--- src/rtl/piso_serializer.sv ---
// piso_serializer: parallel-in, serial-out shift register.
// Accepts an N-bit word on a valid/ready handshake and emits it one bit per
// clock on dout with dout_valid high. A new word can be accepted on the final
// bit of the current one, so back-to-back words leave no idle cycle.
//
// state | meaning
// ------+------------------------------------------------------------
// IDLE  | no word in flight; load_ready high (outside reset)
// SHIFT | word in flight; dout carries bit cnt; ready only on final bit
module piso_serializer #(
    parameter int N         = 32,
    parameter bit MSB_FIRST = 1'b1
) (
    input  logic         clk,
    input  logic         rst,
    input  logic [N-1:0] load_data,
    input  logic         load_valid,
    output logic         load_ready,
    output logic         dout,
    output logic         dout_valid,
    output logic         last,
    output logic         busy
);

    localparam int CW = (N > 2) ? $clog2(N) : 1;
    localparam logic [CW-1:0] CNT_LAST = CW'(N - 1);

    typedef enum logic {
        IDLE  = 1'b0,
        SHIFT = 1'b1
    } state_t;

    state_t         state;
    state_t         state_next;
    logic [N-1:0]   sr;
    logic [CW-1:0]  cnt;
    logic           at_end;
    logic           accept;

    assign at_end = (cnt == CNT_LAST);

    // Ready only when idle or on the final bit; held low while reset is high
    // so nothing can be accepted on a reset edge.
    assign load_ready = !rst && ((state == IDLE) || ((state == SHIFT) && at_end));
    assign accept     = load_valid && load_ready;
    assign busy       = dout_valid;

    // State register with synchronous reset.
    always_ff @(posedge clk) begin
        if (rst) begin
            state <= IDLE;
        end else begin
            state <= state_next;
        end
    end

    // Next-state decode and serial outputs.
    always_comb begin
        state_next = state;
        dout       = 1'b0;
        dout_valid = 1'b0;
        last       = 1'b0;
        case (state)
            IDLE: begin
                if (accept) begin
                    state_next = SHIFT;
                end
            end
            SHIFT: begin
                dout_valid = 1'b1;
                last       = at_end;
                dout       = MSB_FIRST ? sr[N-1] : sr[0];
                if (at_end && !accept) begin
                    state_next = IDLE;
                end
            end
            default: begin
                state_next = IDLE;
            end
        endcase
    end

    // Shift register and bit counter. The counter holds at N-1 when a word
    // ends without a reload, so it never wraps inside a word.
    always_ff @(posedge clk) begin
        if (rst) begin
            sr  <= '0;
            cnt <= '0;
        end else if (accept) begin
            sr  <= load_data;
            cnt <= '0;
        end else if ((state == SHIFT) && !at_end) begin
            sr  <= MSB_FIRST ? {sr[N-2:0], 1'b0} : {1'b0, sr[N-1:1]};
            cnt <= cnt + CW'(1);
        end
    end

endmodule

--- config.mk ---
export PLATFORM = asap7
export DESIGN_NAME = piso_serializer
export DESIGN_NICKNAME = d
export VERILOG_FILES = /design/src/rtl/piso_serializer.sv
export SDC_FILE = /design/constraint.sdc
export NUM_CORES = 1
export LEC_CHECK = 0
export BUFFER_PORTS_ARGS = -buffer_cell BUFx2_ASAP7_75t_R
export CAP_MARGIN = 20
export CORE_MARGIN = 1
export CORE_UTILIZATION = 30
export CORNER = WC
export CTS_CLUSTER_SIZE = 40
export DETAILED_ROUTE_END_ITERATION = 7
export HOLD_SLACK_MARGIN = 5.0
export PLACE_DENSITY_LB_ADDON = 0.2
export SYNTH_ARGS = -nofsm -noshare
export SYNTH_HDL_FRONTEND = slang
export SYNTH_SLANG_ARGS = --single-unit
--- constraint.sdc ---
# times in ps, capacitances in fF
create_clock -name clk -period 535 [get_ports clk]
set_clock_uncertainty 20 [all_clocks]
set_input_delay 107 -clock clk [delete_from_list [all_inputs] [get_ports clk]]
set_output_delay 107 -clock clk [all_outputs]
set_load 5 [all_outputs]
## Word level (Yosys, flattened, before mapping)

Index checks and enable logic that the tools add are counted.

| word-level totals | value |
|---|---|
| bits in registers | 38 |
| word-level logic and storage cells | 25 |
| input bits | 35 |

| operators by class | value |
|---|---|
| muxes and demuxes | 8 |
| bitwise gates (word level) | 1 |
| add/subtract/negate cells | 1 |
| reductions and logical operators | 11 |
| equal/unequal tests | 1 |

Operators by type and width:

| operator | number |
|---|---|
| two-way mux 32 bit | 2 |
| adder 5 x 1 -> 5 bit (second input constant) | 1 |
| == test 5 bit (second input constant) | 1 |
| logical AND 1 bit | 5 |
| two-way mux 1 bit | 5 |
| logical NOT 1 bit | 3 |
| case mux 1 bit (2 select lines) | 1 |
| nonzero test 2 bit | 1 |
| OR reduction 2 bit | 1 |
| logical OR 1 bit | 1 |
| inverter 1 bit | 1 |

## Logic depth before layout (Yosys ltp)

| logic depth | value |
|---|---|
| word-level depth | 9 |
| depth in mapped cells | 5 |

## Least setup slack after synthesis

OpenSTA, ideal clock, no wires.

| timing path | value |
|---|---|
| kind | reg2out |
| start | reg cnt[1] |
| end | out load_ready |
| stages on the path, launching flop included | 6 |
| arrival time | 362.4 ps |
| slack | 45.6 ps |
| path through | DFFHQNx1 BUFx4f OR5x1 NAND2x2 BUFx12f AND2x2 |

| between the ends | value |
|---|---|
| cells in the longest elaborated chain, start to end | 4 |

RTL lines:

| item | line | source |
|---|---|---|
| start, declared | 36 | `logic [CW-1:0] cnt;` |
| start signal, assigned | 94 | `cnt <= cnt + CW'(1);` |
| == test 5 bit | 40 | `assign at_end = (cnt == CNT_LAST);` |
| logical AND 1 bit | 44 | `assign load_ready = !rst && ((state == IDLE) \|\| ((state == SHIFT) && at_end));` |
| logical OR 1 bit | 44 |  |
| logical AND 1 bit | 44 |  |
| end, declared | 18 | `output logic load_ready,` |

Every way passes these cells.

## Final worst setup path

| timing path | value |
|---|---|
| start | reg cnt[4] |
| end | out load_ready |

The elaborated chain is that of the path after synthesis.

==> qor.yml <==
worst_slew_pin_slew_ps: 180
drive_gt1_share_pct: 40.2
holdPathEnd: "state"
min-delay-start: "rst"
gp_congestion: 0.532
clk_pin_slew_ps: 63
cp-start-kind: "flip-flop"
cts_tree: "built"
utilization_pct: 35.5
layout_min_cycle_time_ps: 514
grt_max_degree: 39
crit_path_end_kind: "output port"
yosys_register_bits: 38
cp.required_ps: 408
netlist_area_sq_um: 31.1
routed_via_density: 6.27
crit_chain: "OR5x1 > NAND2x2 > AND2x2 > BUFx2"
die_x_um: 12.2
p_total_uw: 159
ff2ff_path_depth: 4
yosysTopAreaCell: "DFFHQNx1"
powerDensity_mw_per_mm2: 4420
ys_warn_count: 1
cts_buffers: 5
synth_top_area_share_pct: 35.6
setup_viol: 0
leakage_nw: 360
portBuffers: 39
design.die.area_sq_um: 148
cts_sinks: 38
worst-path-buf-inv: 1
vias: 2070
status: "complete, no violations"
ys.flop_type: "DFFHQNx1"
drv_cap: 0
final_cells: 330
worst_path_dominant_cell_family: "simple AND/OR/NAND/NOR gates"
syn_area_per_cell_sq_um: 0.141
drtPass1Iterations: 2
die_h_um: 12.2
core_area_sq_um: 101
p_sw_uw: 41.3
clk_latency_ps: 83
synth_commonest_cells: "DFFHQNx1, AND3x1, OA21x2, NAND2x1, AOI211x1"
cts.root.buffer_cell: "BUFx2"
netlist_top_cells_area: "DFFHQNx1, AOI211x1, OA21x2"
max_freq_ghz: 1.94
sw_frac_of_total_pct: 25.9
path_class: "reg2out"
cp_max_fo: 5
drtAntennaViolNets: 0
whs_path_depth: 2
grt_usage_pct: 4.83
synth_cells: 220
dp.cells: 314
drt_iter0_drc: 66
reg2reg_to: "sr[0]"
overflow: 0
syn_nets: 255
m2Wirelength_um: 260
arrival_ps: 387
ir_worst_vdd_mv: 1.38
power_frac_comb_pct: 19.1
clockPowerShare_pct: 34.0
hold_class: "in2reg"
power.internal_uw: 118
seqPwrFrac_pct: 46.9
initial_core_util_pct: 30.7
period_share_pct: 96.1
num-nets-final: 290
timing.rr.start: "cnt[4]"
yosysSeqAreaShare_pct: 35.6
slowest_delay_ps: 117
htree_levels: 2
drcViolationCount: 0
finalHoldViolCount: 0
reg2reg_slack_ps: 103
antenna_cells: 0
postSynth.asyncResetShare_pct: 0
dr_wl_m3_um: 248
path_depth: 4
wl_per_cell_um: 1.73
rsz0062_at_grt: "false"
maxUsedRoutingLayer: "M5"
wl_m4_um: 40
yosysMostFrequentCell: "DFFHQNx1"
crit_slowest_cell: "DFFHQNx1"
routed_wl_um: 572
rows: 37
grt_pass1_vias: 2104
place_hpwl_um: 361
top_level_ports: 40
max_slew_margin_pct: 43.9
tns_ps: 0
synthToLayoutAreaGrowth_pct: 15.7
slew_violations: 0
cts.path.max_buffers: 2
grt_pass1_wl_um: 946
synth.distinct_cells: 26
==> what timing repair did <==
item	in CTS	in global routing
gates resized for setup	1	1
hold buffers	0	0
setup buffers	6	2
setup endpoints to repair	1	1
==> power by group through the flow <==
stage	clock (mW)	sequential, mW	combinational, mW
final	0.0542	0.0746	0.0304
after global routing	0.0570	0.0750	0.0323
after detailed placement	0	0.0775	0.0298
after global placement	0	0.0776	0.0299
after floorplan	0	0.0764	0.0268
after CTS	0.0549	0.0746	0.0308
==> layout make-up <==
class                      count  area [sq um]
clock buffer                   8          1.12
fill                         525          65.4
inverter                       5         0.233
multi-input combinational    152          17.4
sequential                    38          11.1
tap                           74          2.16
timing repair buffer          53          4.02
==> registers in the layout, indices dropped and copies added (netlist names) <==
signal  flops
cnt         5
state       1
sr         32
==> cells by family (layout without fill, tap and decap cells) <==
group / after synthesis / in the layout / share of synthesized area (%)
compound gates: 73 / 73 / 32.3
buf+inv: 30 / 66 / 8.57
flops: 38 / 38 / 35.6
simple gates: 79 / 79 / 23.5
==> cells in the final DEF (no fill, tap or decap), types with 2 or more instances in the layout <==
cell and count:
OR5x1 2, AND3x1 32, AOI21x1 2, OA21x2 32, DFFHQNx1 36, NAND2x1 31
AOI221x1 2, DFFHQNx2 2, NOR3x1 2, BUFx3 3, NOR2x1 4, INVx1 4
BUFx2 53, OR4x1 2, OR2x2 2, AO221x1 2, AOI211x1 30, AO21x1 2
==> stage by stage <==
step	instance area [sq um]	hold WS (ps)	setup WS (ps)
after floorplan	31.1	77.6	45.6
after global placement	34.3	84.8	85.8
after detailed placement	34.3	83.7	83.0
after CTS	35.9	52.7	1.61
after global routing	36.0	51.9	3.42
final	36.0	52.3	20.7
==> worst max-delay path by stage <==
stage          startpoint          to  slack (ps)
3_3_place_gp       cnt[0]       sr[0]          86
3_5_place_dp       cnt[0]       sr[0]          83
2_1_floorplan      cnt[1]  load_ready          46
5_1_grt            cnt[4]  load_ready           3
6_report           cnt[4]  load_ready          21
4_1_cts            cnt[2]  load_ready           2
==> metal layers <==
layer  GRT usage [%]  up-vias
M7                 0        -
M6                 0        0
M5              1.88        0
M4              2.06       23
M3              8.45       77
M2              11.5     1113
M1                 -      857
==> worst reg2reg max path, stage by stage (launching register included) <==
cell and delay (ps):
DFFHQNx1 117, OR5x1 88, NAND2x2 24, BUFx3 99, AND3x4 72
Power figures use the tool's default switching activity.
